The PDK used here is IHP SG13G2 with a modified .lib file: the timing, capacitance and power values were changed, while the .lef, .gds and wire RC files are unchanged. All results below are for the modified .lib, and differ from what the original PDK gives.

File: src/rtl/regfile_wb_arbiter.sv
// Purpose: arbitrates ALU and LSU writebacks onto the single regfile write port. The ALU has priority, and the LSU gets an anti-starvation forced grant.
// Latency: grants are combinational, and an accepted write appears on regwrite/adr_rd/din_rd one cycle later.
// Backpressure: a denied requester holds valid/adr/data until its ready rises, and the arbiter latches nothing while a request is denied.
// Option: define REGFILE_WB_BYPASS_EN to add the fwd_rs1_hit/fwd_rs2_hit/fwd_data bypass outputs.
module regfile_wb_arbiter #(
    parameter int STARVE_MAX = 3
) (
    input  logic        clk,
    input  logic        rst,
    input  logic        alu_valid,
    input  logic [4:0]  alu_adr,
    input  logic [31:0] alu_data,
    output logic        alu_ready,
    input  logic        lsu_valid,
    input  logic [4:0]  lsu_adr,
    input  logic [31:0] lsu_data,
    output logic        lsu_ready,
    output logic        regwrite,
    output logic [4:0]  adr_rd,
    output logic [31:0] din_rd,
    input  logic [4:0]  adr_rs1,
    input  logic [4:0]  adr_rs2
`ifdef REGFILE_WB_BYPASS_EN
    ,
    output logic        fwd_rs1_hit,
    output logic        fwd_rs2_hit,
    output logic [31:0] fwd_data
`endif
);

    localparam int CW = $clog2(STARVE_MAX + 1);
    localparam logic [CW-1:0] STARVE_LIM = CW'(STARVE_MAX);

    typedef struct packed {
        logic [4:0]  adr;
        logic [31:0] dat;
    } wb_req_t;

    generate
        if (STARVE_MAX < 1 || STARVE_MAX > 15) begin : g_bad_param
            $error("regfile_wb_arbiter: STARVE_MAX must be in 1..15");
        end
    endgenerate

    logic [CW-1:0] starve_cnt;
    logic          force_lsu;
    logic          xfer;
    wb_req_t       alu_req;
    wb_req_t       lsu_req;
    wb_req_t       sel_req;

    assign alu_req = '{adr: alu_adr, dat: alu_data};
    assign lsu_req = '{adr: lsu_adr, dat: lsu_data};

    // Grant logic: the ALU wins unless the LSU has been starved to the limit; nothing is granted in reset.
    always_comb begin
        force_lsu = lsu_valid && (starve_cnt == STARVE_LIM);
        alu_ready = !rst && alu_valid && !force_lsu;
        lsu_ready = !rst && lsu_valid && !alu_ready;
        xfer      = alu_ready || lsu_ready;
        sel_req   = alu_ready ? alu_req : lsu_req;
    end

    // Starvation counter: counts consecutive LSU denials (saturating), and clears on an LSU grant or an idle LSU.
    always_ff @(posedge clk or posedge rst) begin
        if (rst) begin
            starve_cnt <= '0;
        end else if (lsu_valid && !lsu_ready) begin
            if (starve_cnt != STARVE_LIM) begin
                starve_cnt <= starve_cnt + CW'(1);
            end
        end else begin
            starve_cnt <= '0;
        end
    end

    // Writeback register: a granted request appears next cycle. A write to x0 completes but does not assert regwrite.
    always_ff @(posedge clk or posedge rst) begin
        if (rst) begin
            regwrite <= 1'b0;
            adr_rd   <= '0;
            din_rd   <= '0;
        end else begin
            regwrite <= xfer && (sel_req.adr != 5'd0);
            if (xfer) begin
                adr_rd <= sel_req.adr;
                din_rd <= sel_req.dat;
            end
        end
    end

`ifdef REGFILE_WB_BYPASS_EN
    // Bypass: forward the in-flight write to matching read ports; x0 never forwards.
    always_comb begin
        fwd_rs1_hit = regwrite && (adr_rd == adr_rs1) && (adr_rd != 5'd0);
        fwd_rs2_hit = regwrite && (adr_rd == adr_rs2) && (adr_rd != 5'd0);
        fwd_data    = din_rd;
    end
`else
    logic unused_rd_addrs;
    assign unused_rd_addrs = ^{adr_rs1, adr_rs2};
`endif

endmodule

File: config.mk
export PLATFORM = ihp-sg13g2
export DESIGN_NAME = regfile_wb_arbiter
export DESIGN_NICKNAME = d
export VERILOG_FILES = /design/src/rtl/regfile_wb_arbiter.sv
export SDC_FILE = /design/constraint.sdc
export NUM_CORES = 1
export LEC_CHECK = 0
export CAP_MARGIN = 10
export CORE_ASPECT_RATIO = 1.1
export CORE_MARGIN = 22
export CORE_UTILIZATION = 40
export CTS_CLUSTER_DIAMETER = 40
export DETAILED_ROUTE_END_ITERATION = 6
export DONT_BUFFER_PORTS = 1
export LIB_FILES = /design/modified/sg13g2_stdcell_typ_1p20V_25C.lib
export PLACE_DENSITY_LB_ADDON = 0.2
export RECOVER_POWER = 100
export SLEW_MARGIN = 20
export SYNTH_ARGS = -nofsm -noshare
export SYNTH_HDL_FRONTEND = slang
export SYNTH_SLANG_ARGS = --single-unit
File: constraint.sdc
create_clock -name clk -period 1.7 [get_ports clk]
set_clock_uncertainty 0.15 [all_clocks]
set_input_delay 0 -clock clk [delete_from_list [all_inputs] [get_ports clk]]
set_output_delay 0 -clock clk [all_outputs]
set_load 0.01 [all_outputs]
File: ihp-sg13g2_excerpts/config.mk
# Excerpt of ihp-sg13g2/config.mk
# The design's config.mk overrides what is set with ?=.
export DONT_USE_CELLS += \
sg13g2_lgcp_1 \
sg13g2_sighold \
sg13g2_slgcp_1 \
sg13g2_dfrbp_2
export IO_PLACER_V ?= Metal2
export IO_PLACER_H ?= Metal3
export CORE_MARGIN ?= 17.5
export PLACE_DENSITY ?= 0.65
export MIN_ROUTING_LAYER    ?= Metal2
export MAX_ROUTING_LAYER    ?= Metal5
File: ihp-sg13g2_excerpts/tech.lef
# Excerpt of ihp-sg13g2/lef/sg13g2_tech.lef
LAYER Metal2
  TYPE ROUTING ;
  DIRECTION VERTICAL ;
  PITCH 0.48 ;
  WIDTH 0.20 ;
END Metal2
LAYER Metal3
  TYPE ROUTING ;
  DIRECTION HORIZONTAL ;
  PITCH 0.42 ;
  WIDTH 0.20 ;
END Metal3
LAYER Metal4
  TYPE ROUTING ;
  DIRECTION VERTICAL ;
  PITCH 0.48 ;
  WIDTH 0.20 ;
END Metal4
LAYER Metal5
  TYPE ROUTING ;
  DIRECTION HORIZONTAL ;
  PITCH 0.42 ;
  WIDTH 0.20 ;
END Metal5
# Excerpt of ihp-sg13g2/lef/sg13g2_stdcell.lef
SITE CoreSite
  CLASS CORE ;
  SIZE 0.48 BY 3.78 ;
END CoreSite
File: ihp-sg13g2_excerpts/setRC.tcl
# Excerpt of ihp-sg13g2/setRC.tcl
# Resistance in kohm and capacitance in pF, per um of wire. Final timing uses extracted values instead.
set_layer_rc -layer Metal2 -resistance 2.53519E-03 -capacitance 1.69121E-04
set_layer_rc -layer Metal3 -resistance 1.54329E-03 -capacitance 1.82832E-04
set_layer_rc -layer Metal4 -resistance 6.31424E-04 -capacitance 1.66454E-04
set_layer_rc -layer Metal5 -resistance 6.84051E-04 -capacitance 8.57431E-05
set_wire_rc -signal -resistance 2.07259E-03 -capacitance 1.73072E-04
set_wire_rc -clock -resistance 2.48603E-03 -capacitance 1.44812E-04
File: ihp-sg13g2_excerpts/modified/cells.lib
/* modified .lib: these are not the original PDK's values */
/* Excerpt of the modified library that the flow read. It holds, for a selection of cell families,
   the type with the most instances after synthesis (run 1). It also covers part of the worst setup
   path after layout (run 1). Some of that path's arcs have their delay table, with only the index
   points near the path's slews and loads. Where several tables fit an arc's edges, the slowest sets
   its delay; tables that set no delay on this path are left out. Further tables are examples, with
   their first few index points only. Other cells, attributes and tables are omitted. */
/* /design/modified/sg13g2_stdcell_typ_1p20V_25C.lib (modified) */
library (sg13g2_stdcell_typ_1p20V_25C) {
  delay_model : table_lookup;
  capacitive_load_unit (1,pf);
  leakage_power_unit : "1pW";
  time_unit : "1ns";
  voltage_unit : "1V";
  nom_voltage : 1.2;
  power_lut_template (POWER_7x7ds1) {
    variable_1 : input_transition_time;
    variable_2 : total_output_net_capacitance;
  }
  lu_table_template (TIMING_DELAY_7x7ds1) {
    variable_1 : input_net_transition;
    variable_2 : total_output_net_capacitance;
  }
  power_lut_template (passive_POWER_7x1ds1) {
    variable_1 : input_transition_time;
  }
  cell (sg13g2_a22oi_1) {
    area : 10.8486;
    cell_leakage_power : 156.917;
    pin (Y) {
      direction : "output";
      function : "!((A1*A2)+(B1*B2))";
      timing () {
        related_pin : "B1";
        timing_sense : negative_unate;
        timing_type : combinational;
        when : "(A1 * !A2)";
        cell_rise (TIMING_DELAY_7x7ds1) {
          index_1 ("0.0966, 0.174");
          index_2 ("0.001, 0.0234, 0.039");
          values ( \
            "0.145405, 0.373877, 0.524074", \
            "0.180032, 0.430992, 0.582401" \
          );
        }
      }
      internal_power () {
        related_pin : "B2";
        rise_power (POWER_7x7ds1) {
          index_1 ("0.0186, 0.0966");
          index_2 ("0.001, 0.0234");
          values ( \
            "0.00219724, 0.00240472", \
            "0.00197239, 0.00221272" \
          );
        }
      }
    }
    pin (A1) {
      direction : "input";
      capacitance : 0.00316568;
    }
    pin (A2) {
      direction : "input";
      capacitance : 0.0031576;
    }
    pin (B1) {
      direction : "input";
      capacitance : 0.00309863;
    }
    pin (B2) {
      direction : "input";
      capacitance : 0.0030757;
    }
  }
  cell (sg13g2_and2_1) {
    area : 9.072;
    cell_leakage_power : 132.106;
    pin (X) {
      direction : "output";
      function : "(A*B)";
      timing () {
        related_pin : "A";
        timing_sense : positive_unate;
        timing_type : combinational;
        cell_rise (TIMING_DELAY_7x7ds1) {
          index_1 ("0.0186, 0.0966");
          index_2 ("0.001, 0.0234");
          values ( \
            "0.0643086, 0.13103", \
            "0.0955326, 0.163198" \
          );
        }
      }
    }
    pin (A) {
      direction : "input";
      capacitance : 0.00244086;
    }
    pin (B) {
      direction : "input";
      capacitance : 0.00243468;
    }
  }
  cell (sg13g2_buf_1) {
    area : 7.2576;
    cell_leakage_power : 101.492;
    pin (X) {
      direction : "output";
      function : "A";
    }
    pin (A) {
      direction : "input";
      capacitance : 0.00244446;
    }
  }
  cell (sg13g2_dfrbpq_1) {
    area : 48.9888;
    cell_leakage_power : 377.782;
    pin (Q) {
      direction : "output";
      function : "IQ";
      timing () {
        related_pin : "CLK";
        timing_sense : non_unate;
        timing_type : rising_edge;
        cell_rise (TIMING_DELAY_7x7ds1) {
          index_1 ("0.0186, 0.0966, 0.174");
          index_2 ("0.001, 0.0234, 0.039");
          values ( \
            "0.154749, 0.21934, 0.262223", \
            "0.191944, 0.257105, 0.300103", \
            "0.217356, 0.282398, 0.325384" \
          );
        }
      }
    }
    pin (CLK) {
      direction : "input";
      capacitance : 0.00304665;
      internal_power () {
        rise_power (passive_POWER_7x1ds1) {
          index_1 ("0.0186, 0.0966");
          values ( \
            "0.00751182, 0.00724914" \
          );
        }
      }
    }
    pin (D) {
      direction : "input";
      capacitance : 0.00156158;
    }
    pin (RESET_B) {
      direction : "input";
      capacitance : 0.00559533;
    }
    ff (IQ,IQN) {
      clear : "RESET_B'";
      clocked_on : "CLK";
      next_state : "D";
    }
  }
  cell (sg13g2_dlygate4sd3_1) {
    area : 16.3296;
    pin (X) {
      direction : "output";
      function : "A";
      timing () {
        related_pin : "A";
        timing_sense : positive_unate;
        timing_type : combinational;
        cell_fall (TIMING_DELAY_7x7ds1) {
          index_1 ("0.0186, 0.0966");
          index_2 ("0.001, 0.0234");
          values ( \
            "0.35893, 0.437052", \
            "0.402075, 0.480173" \
          );
        }
      }
    }
    pin (A) {
      direction : "input";
      capacitance : 0.00162189;
    }
  }
  cell (sg13g2_inv_1) {
    area : 5.4432;
    cell_leakage_power : 44.1022;
    pin (Y) {
      direction : "output";
      function : "!(A)";
    }
    pin (A) {
      direction : "input";
      capacitance : 0.00326889;
    }
  }
  cell (sg13g2_inv_2) {
    area : 7.2576;
    pin (Y) {
      direction : "output";
      function : "!(A)";
      timing () {
        related_pin : "A";
        timing_sense : negative_unate;
        timing_type : combinational;
        cell_rise (TIMING_DELAY_7x7ds1) {
          index_1 ("0.0186, 0.0966");
          index_2 ("0.001, 0.0468");
          values ( \
            "0.023604, 0.111279", \
            "0.0444358, 0.167265" \
          );
        }
      }
    }
    pin (A) {
      direction : "input";
      capacitance : 0.00646936;
    }
  }
  cell (sg13g2_mux2_2) {
    area : 19.9584;
    cell_leakage_power : 213.411;
    pin (X) {
      direction : "output";
      function : "(!S*A0)+(S*A1)";
      timing () {
        related_pin : "A0";
        timing_sense : positive_unate;
        timing_type : combinational;
        cell_rise (TIMING_DELAY_7x7ds1) {
          index_1 ("0.0186, 0.0966");
          index_2 ("0.001, 0.0468, 0.078");
          values ( \
            "0.139518, 0.260031, 0.32856", \
            "0.197918, 0.319125, 0.38754" \
          );
        }
      }
    }
    pin (A0) {
      direction : "input";
      capacitance : 0.00357598;
    }
    pin (A1) {
      direction : "input";
      capacitance : 0.0037091;
    }
    pin (S) {
      direction : "input";
      capacitance : 0.00650441;
    }
  }
  cell (sg13g2_nand2_1) {
    area : 7.2576;
    cell_leakage_power : 77.1833;
    pin (Y) {
      direction : "output";
      function : "!(A*B)";
      timing () {
        related_pin : "A";
        timing_sense : negative_unate;
        timing_type : combinational;
        cell_fall (TIMING_DELAY_7x7ds1) {
          index_1 ("0.0966, 0.174, 0.3294, 0.6408");
          index_2 ("0.001, 0.0234, 0.039");
          values ( \
            "0.0476381, 0.149039, 0.207159", \
            "0.0591954, 0.181078, 0.243171", \
            "0.0750006, 0.23144, 0.304283", \
            "0.0974142, 0.305752, 0.398696" \
          );
        }
      }
      internal_power () {
        related_pin : "B";
        rise_power (POWER_7x7ds1) {
          index_1 ("0.0186, 0.0966");
          index_2 ("0.001, 0.0234, 0.039");
          values ( \
            "0.00141943, 0.00152679, 0.00150883", \
            "0.00130842, 0.00142773, 0.00143152" \
          );
        }
      }
    }
    pin (A) {
      direction : "input";
      capacitance : 0.00337654;
    }
    pin (B) {
      direction : "input";
      capacitance : 0.0034844;
    }
  }
  cell (sg13g2_nor2_1) {
    area : 7.2576;
    cell_leakage_power : 64.6803;
    pin (Y) {
      direction : "output";
      function : "!(A+B)";
      timing () {
        related_pin : "A";
        timing_sense : negative_unate;
        timing_type : combinational;
        cell_rise (TIMING_DELAY_7x7ds1) {
          index_1 ("0.0186, 0.0966, 0.174");
          index_2 ("0.001, 0.0234, 0.039");
          values ( \
            "0.0570491, 0.235167, 0.357267", \
            "0.0892304, 0.277494, 0.400005", \
            "0.106716, 0.314427, 0.438499" \
          );
        }
      }
    }
    pin (A) {
      direction : "input";
      capacitance : 0.0031319;
    }
    pin (B) {
      direction : "input";
      capacitance : 0.00300663;
    }
  }
  cell (sg13g2_o21ai_1) {
    area : 9.072;
    cell_leakage_power : 100.046;
    pin (Y) {
      direction : "output";
      function : "!((A1+A2)*B1)";
      timing () {
        related_pin : "B1";
        timing_sense : negative_unate;
        timing_type : combinational;
        when : "(!A1 * A2)";
        cell_fall (TIMING_DELAY_7x7ds1) {
          index_1 ("0.0966, 0.174, 0.3294");
          index_2 ("0.001, 0.0234, 0.039");
          values ( \
            "0.0620956, 0.199535, 0.278465", \
            "0.0754514, 0.240376, 0.32466", \
            "0.092539, 0.303354, 0.402053" \
          );
        }
      }
    }
    pin (A1) {
      direction : "input";
      capacitance : 0.00360756;
    }
    pin (A2) {
      direction : "input";
      capacitance : 0.00357444;
    }
    pin (B1) {
      direction : "input";
      capacitance : 0.0034343;
    }
  }
  cell (sg13g2_or4_1) {
    area : 14.5152;
    cell_leakage_power : 94.3228;
    pin (X) {
      direction : "output";
      function : "(A+B+C+D)";
      timing () {
        related_pin : "A";
        timing_sense : positive_unate;
        timing_type : combinational;
        cell_rise (TIMING_DELAY_7x7ds1) {
          index_1 ("0.0186, 0.0966");
          index_2 ("0.001, 0.0234");
          values ( \
            "0.0682255, 0.138563", \
            "0.111736, 0.181919" \
          );
        }
      }
    }
    pin (A) {
      direction : "input";
      capacitance : 0.00256197;
    }
    pin (B) {
      direction : "input";
      capacitance : 0.00247218;
    }
    pin (C) {
      direction : "input";
      capacitance : 0.00243975;
    }
    pin (D) {
      direction : "input";
      capacitance : 0.00235847;
    }
  }
}
# results with the modified .lib
# Yosys cells after proc, flatten, opt, wreduce, memory -nomap -nowiden
# Cells that the tools add are included.
[classes]
add_sub_neg = 1
multipliers = 0
n_div = 0
order_cmp = 0
eq_ne = 3
n_shift = 0
muxes = 3
bitwise = 0
reduce_logical = 13
[ops]
columns = ["op", "n"]
rows = [
  ["$mux W37", 1],
  ["$logic_and A1 B1 Y1", 7],
  ["$reduce_bool A5 Y1", 1],
  ["$logic_not A1 Y1", 4],
  ["$mux W2", 2],
  ["$add A2 B1 Y2 const B", 1],
  ["$eq A2 B2 Y1 const B", 1],
  ["$ne A2 B1 Y1 const B", 1],
  ["$ne A2 B2 Y1 const B", 1],
  ["$logic_or A1 B1 Y1", 1],
]
[totals]
reg_bits = 40
latchBits = 0
mem_bits_rw = 0
rom_bits = 0
in_bits = 88
output_inout_bits = 40
word_cells = 24
memories = 0

# Longest topological paths before layout
# Gate-level depths: netlist (run 1).
[logic_depth]
depth_word = 9
depth_mapped = 6
depth_no_buf = 4

# Worst setup path before layout (run 1)
# Ideal clock, no wire load.
[synth_timing]
kind = "input port to flip-flop"
startpoint = "in rst"
endpoint = "reg din_rd[0]"
setup_ns = 0.118
arrival_ns = 1.618
required_time_ns = 1.432
slack_ns = -0.186
cell_stages = 6
n_path_buf = 2
cell_sequence = "inv_1 -> and3_1 -> buf_2 -> buf_1 -> a22oi_1 -> nand2_1"
[synth_via]
elab_chain_cells = 6
elab_cells_between_ends = 8
cone_classes = "mux: 1; reduce/logical: 7"
[synth_rtl]
columns = ["element", "line_no", "text"]
rows = [
  ["from (decl)", "9", "input logic rst,"],
  ["$logic_not A1 Y1 (no line) (*)", "-", ""],
  ["$logic_and A1 B1 Y1 (2 in a row)", "58", "alu_ready = !rst && alu_valid && !force_lsu;"],
  ["$logic_not A1 Y1", "59", "lsu_ready = !rst && lsu_valid && !alu_ready;"],
  ["$logic_and A1 B1 Y1", "59", ""],
  ["$logic_or A1 B1 Y1", "60", "xfer = alu_ready || lsu_ready;"],
  ["to (signal assigned)", "87", "din_rd <= sel_req.dat;"],
  ["to (decl)", "20", "output logic [31:0] din_rd,"],
]
# Every way passes the cells marked *; elsewhere a longest branch is shown, timed or not.
# A chain may end at the register's enable or synchronous reset.

# Final worst setup path (run 1)
[layout_timing]
startpoint = "in rst"
endpoint = "reg din_rd[27]"
# The elaborated chain is that of the path after synthesis.

# Cells and area after synthesis (run 1), for the excerpt's cell types
[synth_cells_by_type]
columns = ["lib_cell", "n", "area_um2"]
rows = [
  ["nand2_1", 71, 515.3],
  ["dfrbpq_1", 40, 1959.6],
  ["a22oi_1", 32, 347.2],
  ["o21ai_1", 9, 81.6],
  ["buf_1", 7, 50.8],
  ["and2_1", 5, 45.4],
  ["or4_1", 2, 29.0],
  ["nor2_1", 2, 14.5],
  ["mux2_2", 1, 20.0],
  ["inv_1", 1, 5.4],
  ["other types (9)", 16, 212.3],
  ["all cells", 186, 3281.0],
]

# Worst setup path after layout (run 1), arc by arc
# Extracted parasitics: loads include the wires, and delays are computed at the effective capacitance, not at the whole load.
[layout_launch]
kind = "input port to flip-flop"
port_arrival_ns = 0.0000
[layout_path_arcs]
columns = ["lib_cell", "pins", "edges", "wire_delay_in_ns", "input_slew_ns", "load_pF", "arc_delay_ns", "t_out_ns"]
rows = [
  ["dlygate4sd3_1", "A -> X", "fall -> fall", 0.0001, 0.0003, 0.0194, 0.4129, 0.4130],
  ["inv_2", "A -> Y", "fall -> rise", 0.0001, 0.0898, 0.0312, 0.1215, 0.5346],
  ["o21ai_1", "B1 -> Y", "rise -> fall", 0.0002, 0.1079, 0.0179, 0.1706, 0.7055],
  ["buf_1", "A -> X", "fall -> fall", 0.0003, 0.1516, 0.0430, 0.2004, 0.9062],
  ["a22oi_1", "B1 -> Y", "fall -> rise", 0.0013, 0.1387, 0.0071, 0.2300, 1.1376],
  ["nand2_1", "A -> Y", "rise -> fall", 0.0001, 0.1854, 0.0043, 0.0786, 1.2163],
  ["dlygate4sd3_1", "A -> X", "fall -> fall", 0.0000, 0.0573, 0.0031, 0.3877, 1.6040],
]
[layout_path_end]
arrival_ns = 1.6041
required_time_ns = 1.6647
slack_ns = 0.0606

# results with the modified .lib
==> results of run 1 <==
per-stage QoR:
step                      worst slack, ns  hold WS (ns)  util, %  cells  instance area, um2
after global placement              0.322       -0.0615     42.3    195                3300
after global routing             -0.00401        0.0147     61.3    289                4780
after detailed placement            0.231       -0.0549     42.4    196                3310
after CTS                          0.0175        0.0651     60.8    285                4740
after floorplan                     0.305       -0.0650        -    186                3280
final                              0.0606        0.0103     61.3    289                4780
cell families after synthesis:
logic type	Yosys count	share of synthesized area [%]
multiplexers	2	1.16
buffers and inverters	13	4.42
flip-flops	40	59.7
AND/OR/NAND/NOR	84	19.8
AO/OA/AOI/OAI	47	14.9
area by class of cell:
type,instances,area [um2]
repair buffers,106,1520
fillers,389,3020
flip-flops and latches,40,1960
multi-input cells,133,1170
inverters,1,7.26
clock buffers,9,131
how the worst min path moves through the flow:
| stage | end | slack [ns] | from | depth (start not counted) |
|---|---|---|---|---|
| 2_1_floorplan | starve_cnt[0]$_DFFE_PP0P_ | -0.06 | lsu_valid | 1 |
| 3_5_place_dp | starve_cnt[0]$_DFFE_PP0P_ | -0.05 | lsu_valid | 1 |
| 6_report | din_rd[22]$_DFFE_PP0P_ | 0.01 | alu_valid | 3 |
| 3_3_place_gp | starve_cnt[0]$_DFFE_PP0P_ | -0.06 | lsu_valid | 1 |
| 4_1_cts | din_rd[22]$_DFFE_PP0P_ | 0.07 | alu_valid | 3 |
| 5_1_grt | din_rd[22]$_DFFE_PP0P_ | 0.01 | alu_valid | 3 |
state kept, by name, summed over array words and instances, names as in the netlist:
register / cells
din_rd: 32
regwrite: 1
adr_rd: 5
starve_cnt: 2
Yosys cell counts, types with 2 or more instances:
| library cell | instances |
|---|---|
| and2_1 | 5 |
| o21ai_1 | 9 |
| a22oi_1 | 32 |
| dfrbpq_1 | 40 |
| nor2_1 | 2 |
| a21oi_1 | 5 |
| buf_8 | 3 |
| or4_1 | 2 |
| nand2_1 | 71 |
| buf_2 | 2 |
| buf_1 | 7 |
repair_timing:
item                                    4_1_cts  5_1_grt
endpoints found under the hold margin        44        0
resized for setup                             0        3
hold buffers                                 80        0
setup buffers                                 0        4
endpoints found under the setup margin        0        8
metal layers:
layer	vias to the layer above	wire [um]	track usage (%)	share of wire (%)
Metal4	0	391	0.514	3.7
Metal2	894	6190	22.9	59
Metal5	-	0	0	0
Metal1	887	-	-	-
Metal3	49	3850	9.89	37
report_power, final:
group          internal, mW  switching, mW
clock                 0.179          0.218
sequential            0.959         0.0886
combinational         0.161          0.114
total                  1.30          0.421
worst max-delay path: cells and delay by family:
| family | cells | cell delay (ns) |
|---|---|---|
| simple gates | 1 | 0.08 |
| buf+inv | 4 | 1.12 |
| compound gates | 2 | 0.40 |
==> metrics.cfg, run 1 <==
[finish]
final_common_cell = dlygate4sd3_1
area_delta_synth_final_pct = 45.6
mostFrequentLayoutCells = dlygate4sd3_1 (80), nand2_1 (71), dfrbpq_1 (40)
nNetsFinal = 379
drive_gt1_share_pct = 5.19
antenna_cells = 0

[die]
rows = 24
die-height_um = 139
die_x_um = 130
n_tap_cell = 0
initial_core_util_pct = 42.1
dieArea_um2 = 18100
io_pins = 128
core_area_um2 = 7790

[worst_setup_path]
crit_path_start_kind = input pin
worstPathCellList = dlygate4sd3_1 -> inv_2 -> o21ai_1 -> buf_1 -> a22oi_1 -> nand2_1 -> dlygate4sd3_1
cp.arrival_ns = 1.60
cp-end-kind = flop
reg2regPathDepth = 6
critPathSlowestCell = dlygate4sd3_1
worstSetupPathType = input pin to flop
r2r-end = din_rd[27]$_DFFE_PP0P_
critical_path.max_fanout = 8
cp.required_ns = 1.66
ff2ff_setup_slack_ns = 0.15
crit_path_start = rst
crit_path_max_incr_delay_ns = 0.41
endpoint = din_rd[27]$_DFFE_PP0P_
regToRegStartpoint = starve_cnt[1]$_DFFE_PP0P_
cpMostUsedCell = dlygate4sd3_1

[drt]
vias = 1830
post_drt_wl_per_cell_um = 36.1
antenna_left = 0
firstDrtPassIters = 4
vias_per_cell = 6.33
routed_wl_mm = 10.4
dr.first_iter.drc_count = 127
drc = 0

[sta]
slew_headroom_pct = 90.1
max_freq_ghz = 0.610
fin_crit_sh_pct = 96.4
slew_viol_final = 0
tightest_slew_ns = 0.249
finalSetupViolCount = 0
setup_tns_ns = 0
finalCriticalPeriod_ns = 1.64
hold_viol = 0
fanout_violations = 0

[yosys]
ys_ff_latch = 40
synthCells = 186
netlist_area_um2 = 3280
ys_types = 19
synth.top_cell.area_share_pct = 59.7
synth_top_area_cell = dfrbpq_1
syn_nets = 274
yosysWarnings = 1
ys_seq_area_share_pct = 59.7
synthTopCellsByArea = dfrbpq_1 (60%), nand2_1 (16%), a22oi_1 (11%), o21ai_1 (2.5%), buf_8 (2.2%)
ys.flop_type = dfrbpq_1
syn_area_per_cell_um2 = 17.6

[run]
drv_cap = 0

[clocking]
cts_tree = done
cts_root_buf = buf_4
cts_max_path_buffers = 2
clkSlewWorstSetupHoldPaths_ns = 0.04
clock_latency_ns = 0.23
clock-sinks = 40
htree_levels = 3
numCtsBuffers = 9

[placement]
gp_congestion = 0.632
hpwl_mm = 7.26
portBuffers = 0

[grt]
overflow = 0
grt_pass1_wl_mm = 15.0
grt_pass1_vias = 1838
grt_max_degree = 9
grt_usage_pct = 7.87
antenna_found_initial = 0

[outcome]
status = completed

[power_and_ir_drop]
vdd_drop_max_uv = 2510
power.total_mw = 1.72
p_leak_nw = 188
powerDensity_nw_per_um2 = 360

[hold_path]
holdCritPathClass = input pin to flop

No activity file was read; power rests on OpenSTA's default activity.
==> run 2, diff against run 1 <==
--- a/config.mk
+++ b/config.mk
@@ -8,7 +8,7 @@
 export CAP_MARGIN = 10
 export CORE_ASPECT_RATIO = 1.1
 export CORE_MARGIN = 22
-export CORE_UTILIZATION = 40
+export CORE_UTILIZATION = 45
 export CTS_CLUSTER_DIAMETER = 40
 export DETAILED_ROUTE_END_ITERATION = 6
 export DONT_BUFFER_PORTS = 1
# results with the modified .lib
==> metrics.cfg, run 2 (same netlist as run 1, synthesis figures left out) <==
[die]
io_pins = 128
rows = 23
core_area_um2 = 7050
initial_core_util_pct = 46.5
dieArea_um2 = 16800
n_tap_cell = 0
die-height_um = 134
die_x_um = 125

[drt]
vias_per_cell = 6.43
firstDrtPassIters = 4
antenna_left = 0
post_drt_wl_per_cell_um = 36.3
vias = 1839
routed_wl_mm = 10.4
dr.first_iter.drc_count = 167
drc = 0

[grt]
overflow = 0
antenna_found_initial = 0
grt_usage_pct = 8.65
grt_pass1_vias = 1874
grt_max_degree = 9
grt_pass1_wl_mm = 15.1

[power_and_ir_drop]
p_leak_nw = 157
vdd_drop_max_uv = 3850
powerDensity_nw_per_um2 = 361

[finish]
mostFrequentLayoutCells = dlygate4sd3_1 (84), nand2_1 (71), dfrbpq_1 (40)
nNetsFinal = 376
fillers = 298
top_register = din_rd
top_regs = din_rd: 32 flops, adr_rd: 5 flops, starve_cnt: 2 flops
final_common_cell = dlygate4sd3_1
largest_register_ffs = 32
drive_gt1_share_pct = 5.94
antenna_cells = 0
area_delta_synth_final_pct = 46.4
final_cell_area_um2 = 4800
fin_cells = 286

[hold_path]
holdCritPathClass = input pin to flop
hold_end = din_rd[20]$_DFFE_PP0P_
worstHoldStart = alu_valid
holdPathStages = 3

[placement]
dp_cells = 193
portBuffers = 0
hpwl_mm = 6.91
dpl_cell_area_um2 = 3300
post-place-ws_ns = 0.310
gp_congestion = 0.613

[sta]
hold_viol = 0
max_freq_ghz = 0.610
slew_viol_final = 0
whs_ns = 0.0357
finalSetupViolCount = 0
finalCriticalPeriod_ns = 1.64
worst_slack_ns = 0.0611
fin_crit_sh_pct = 96.4
setup_tns_ns = 0
slew_headroom_pct = 73.6
rsz0062_at_grt = no
fanout_violations = 0
tightest_slew_ns = 0.662

[worst_setup_path]
critPathSlowestCell = dlygate4sd3_1
regToRegStartpoint = starve_cnt[1]$_DFFE_PP0P_
critical_path.max_fanout = 8
cp-end-kind = flop
worstPathCellList = nand2_1 -> a21oi_2 -> buf_2 -> o21ai_1 -> dlygate4sd3_1 -> nand2_1
reg2regPathDepth = 6
cp.required_ns = 1.67
cpMostUsedCell = nand2_1
ff2ff_setup_slack_ns = 0.06
worstSetupPathType = flop to flop
crit_path_start_kind = flop
r2r-end = regwrite$_DFF_PP0_
crit_path_max_incr_delay_ns = 0.41
cp.arrival_ns = 1.61

[clocking]
cts_max_path_buffers = 2
clkSlewWorstSetupHoldPaths_ns = 0.05
cts_tree = done
numCtsBuffers = 9
htree_levels = 3
clock_latency_ns = 0.23
cts_setup_buffers = 0
cts_root_buf = buf_4
clock-sinks = 40

[run]
drv_cap = 0

[outcome]
status = completed

-- run 2: final cells by class --
cell class / count / area (um2) / area share [%]
Multi-Input combinational cell: 133 / 1180 / 24.5
Timing Repair Buffer: 103 / 1530 / 31.9
Clock buffer: 9 / 131 / 2.72
Sequential cell: 40 / 1960 / 40.8
Inverter: 1 / 5.44 / 0.113
-- run 2: stage by stage --
| step | power, mW | utilization, % |
|---|---|---|
| after floorplan | 1.13 | - |
| after CTS | 1.72 | 68.2 |
| after detailed placement | 1.19 | 46.8 |
| final | 1.73 | 68.1 |
| after global placement | 1.18 | 46.8 |
| after global routing | 1.81 | 68.1 |
-- run 2: what timing repair did --
item / in CTS / in global routing
hold endpoints to repair: 43 / 0
gates resized for setup: 0 / 1
endpoints found under the setup margin: 0 / 5
hold buffers: 84 / 0
-- run 2: worst max-delay path: cells and delay by family (launching register included) --
kind	cells	cell delay [ns]
compound gates	2	0.39
flops	1	0.23
buf+inv	2	0.63
simple gates	2	0.13
-- run 2: worst max-delay path by stage --
stage / slack [ns] / endpoint / cells after the start / from
6_report: 0.06 / regwrite$_DFF_PP0_ / 6 / starve_cnt[1]$_DFFE_PP0P_
2_1_floorplan: 0.31 / din_rd[0]$_DFFE_PP0P_ / 6 / rst
3_5_place_dp: 0.31 / din_rd[28]$_DFFE_PP0P_ / 6 / starve_cnt[1]$_DFFE_PP0P_
5_1_grt: 0.001 / regwrite$_DFF_PP0_ / 6 / starve_cnt[1]$_DFFE_PP0P_
4_1_cts: 0.04 / din_rd[31]$_DFFE_PP0P_ / 7 / starve_cnt[1]$_DFFE_PP0P_
3_3_place_gp: 0.36 / din_rd[26]$_DFFE_PP0P_ / 6 / starve_cnt[1]$_DFFE_PP0P_
-- run 2: where the power goes --
| part | internal (mW) | total (mW) | switching (mW) |
|---|---|---|---|
| logic | 0.170 | 0.285 | 0.115 |
| clock network | 0.179 | 0.401 | 0.222 |
| registers | 0.959 | 1.05 | 0.0882 |
| total | 1.31 | 1.73 | 0.425 |
-- run 2: routing by layer --
metal,global-route usage [%],wire [um],vias to the layer above
Metal1,-,-,881
Metal2,25.1,6210,900
Metal3,11.2,3880,58
Metal4,0.143,293,0
Metal5,0,0,-
==> run 3, diff against run 2 <==
--- a/config.mk
+++ b/config.mk
@@ -5,13 +5,13 @@
 export SDC_FILE = /design/constraint.sdc
 export NUM_CORES = 1
 export LEC_CHECK = 0
+export BUFFER_PORTS_ARGS = -buffer_cell sg13g2_buf_2
 export CAP_MARGIN = 10
 export CORE_ASPECT_RATIO = 1.1
 export CORE_MARGIN = 22
-export CORE_UTILIZATION = 45
+export CORE_UTILIZATION = 40
 export CTS_CLUSTER_DIAMETER = 40
 export DETAILED_ROUTE_END_ITERATION = 6
-export DONT_BUFFER_PORTS = 1
 export LIB_FILES = /design/modified/sg13g2_stdcell_typ_1p20V_25C.lib
 export PLACE_DENSITY_LB_ADDON = 0.2
 export RECOVER_POWER = 100
# results with the modified .lib
==> metrics.cfg, run 3 (same netlist as run 1, synthesis figures left out) <==
[die]
io_pins = 128
initial_core_util_pct = 42.1
core_area_um2 = 7790
die-height_um = 139
dieArea_um2 = 18100
n_tap_cell = 0
rows = 24
die_x_um = 130

[sta]
tightest_slew_ns = 0.254
hold_viol = 0
rsz0062_at_grt = no
fin_crit_sh_pct = 93.6
setup_tns_ns = 0
finalCriticalPeriod_ns = 1.59
finalSetupViolCount = 0
max_freq_ghz = 0.629
fanout_violations = 0
whs_ns = 0.0536
slew_headroom_pct = 89.9
slew_viol_final = 0

[power_and_ir_drop]
p_leak_nw = 149
power.total_mw = 1.82
powerDensity_nw_per_um2 = 318
vdd_drop_max_uv = 2910

[worst_setup_path]
crit_buf_inv = 5
cp.required_ns = 1.66
worst-path-stages = 9
ff2ff_setup_slack_ns = 0.12
reg2regPathDepth = 6
crit_path_max_incr_delay_ns = 0.37
critPathSlowestCell = dlygate4sd3_1
worstPathCellList = dlygate4sd3_1 -> buf_2 -> nand2b_2 -> a21oi_2 -> buf_1 -> buf_2 -> nand2_1 -> nand2_1 -> dlygate4sd3_1
path_delay_family = buffers and inverters
crit_path_start_kind = input pin
cp.arrival_ns = 1.55
cp-end-kind = flop
critical_path.max_fanout = 8
worstSetupPathType = input pin to flop

[drt]
metal2_length_mm = 6.27
vias = 2168
drc = 0
routed_wl_mm = 10.9
wl_metal3_mm = 4.27
dr.first_iter.drc_count = 127
post_drt_wl_per_cell_um = 27.2
firstDrtPassIters = 4
vias_per_cell = 5.41
antenna_left = 0
top_layer = Metal4
wl_metal4_um = 363

[finish]
area_delta_synth_final_pct = 74.4
drive_gt1_share_pct = 23.9
nNetsFinal = 491
top_register = din_rd
top_regs = din_rd: 32 flops, adr_rd: 5 flops, starve_cnt: 2 flops
antenna_cells = 0
mostFrequentLayoutCells = buf_2 (83), dlygate4sd3_1 (79), nand2_1 (71)
largest_register_ffs = 32
final_common_cell = buf_2

[clocking]
cts_root_buf = buf_4
clock_latency_ns = 0.22
numCtsBuffers = 9
clock-sinks = 40
htree_levels = 3
clkSlewWorstSetupHoldPaths_ns = 0.04
cts_max_path_buffers = 2
cts_tree = done

[grt]
grt_max_degree = 9
grt_usage_pct = 8.31
grt_pass1_wl_mm = 16.3
grt_pass1_vias = 2286
antenna_found_initial = 0
overflow = 0

[placement]
portBuffers = 117
gp_congestion = 0.610
hpwl_mm = 7.46

[run]
drv_cap = 0

[outcome]
status = completed

[hold_path]
holdCritPathClass = input pin to flop
holdPathStages = 3

## run 3: changes by cell type in the layout (fill, tap and decap cells not counted), sizes merged
cell and delta:
buf +120, dlygate4sd3 -5
## run 3: timing repair
| item | in CTS | in global routing |
|---|---|---|
| setup buffers | 0 | 1 |
| endpoints found under the hold margin | 40 | 0 |
| gates resized for setup | 0 | 7 |
| hold buffers | 79 | 0 |
| endpoints found under the setup margin | 0 | 13 |
## run 3: path summary, 6_finish.rpt
| check | end | start |
|---|---|---|
| max in group asynchronous | din_rd[12]$_DFFE_PP0P_ | rst |
| hold reg to reg | din_rd[3]$_DFFE_PP0P_ | din_rd[3]$_DFFE_PP0P_ |
| setup / recovery | din_rd[22]$_DFFE_PP0P_ | lsu_valid |
| min in group asynchronous | din_rd[24]$_DFFE_PP0P_ | rst |
| hold / removal | adr_rd[4]$_DFFE_PP0P_ | lsu_adr[4] |
| setup reg to reg | din_rd[8]$_DFFE_PP0P_ | starve_cnt[1]$_DFFE_PP0P_ |
## run 3: routing by layer
layer / vias up / global-route usage (%)
Metal1: 1110 / -
Metal2: 1008 / 22.8
Metal3: 50 / 11.4
Metal4: 0 / 0.591
Metal5: - / 0
## run 3: cell type report
class,instances,area [um2]
Timing Repair Buffer,218,2450
Fill cell,379,2070
Sequential cell,40,1960
Multi-Input combinational cell,133,1180
Clock buffer,9,131
Inverter,1,5.44
## run 3: through the flow
stage | area (um2) | worst slack, ns | utilization (%) | std cells
after CTS | 5780 | 0.0337 | 74.1 | 400
after global routing | 5720 | 0.0144 | 73.4 | 401
after global placement | 4360 | 0.380 | 55.9 | 312
after detailed placement | 4360 | 0.351 | 55.9 | 312
final | 5720 | 0.109 | 73.4 | 401
after floorplan | 3280 | 0.305 | - | 186
## run 3: report_power, final
group / internal [mW] / switching, mW / total (mW)
logic: 0.243 / 0.192 / 0.436
registers: 0.958 / 0.0376 / 0.996
clock network: 0.178 / 0.208 / 0.387
## run 3: worst reg2reg max path, delay by kind of cell (launching register included)
| family | cells | stage delay [ns] |
|---|---|---|
| AO/OA/AOI/OAI | 1 | 0.24 |
| buffers and inverters | 2 | 0.55 |
| AND/OR/NAND/NOR | 3 | 0.30 |
| flip-flops | 1 | 0.22 |
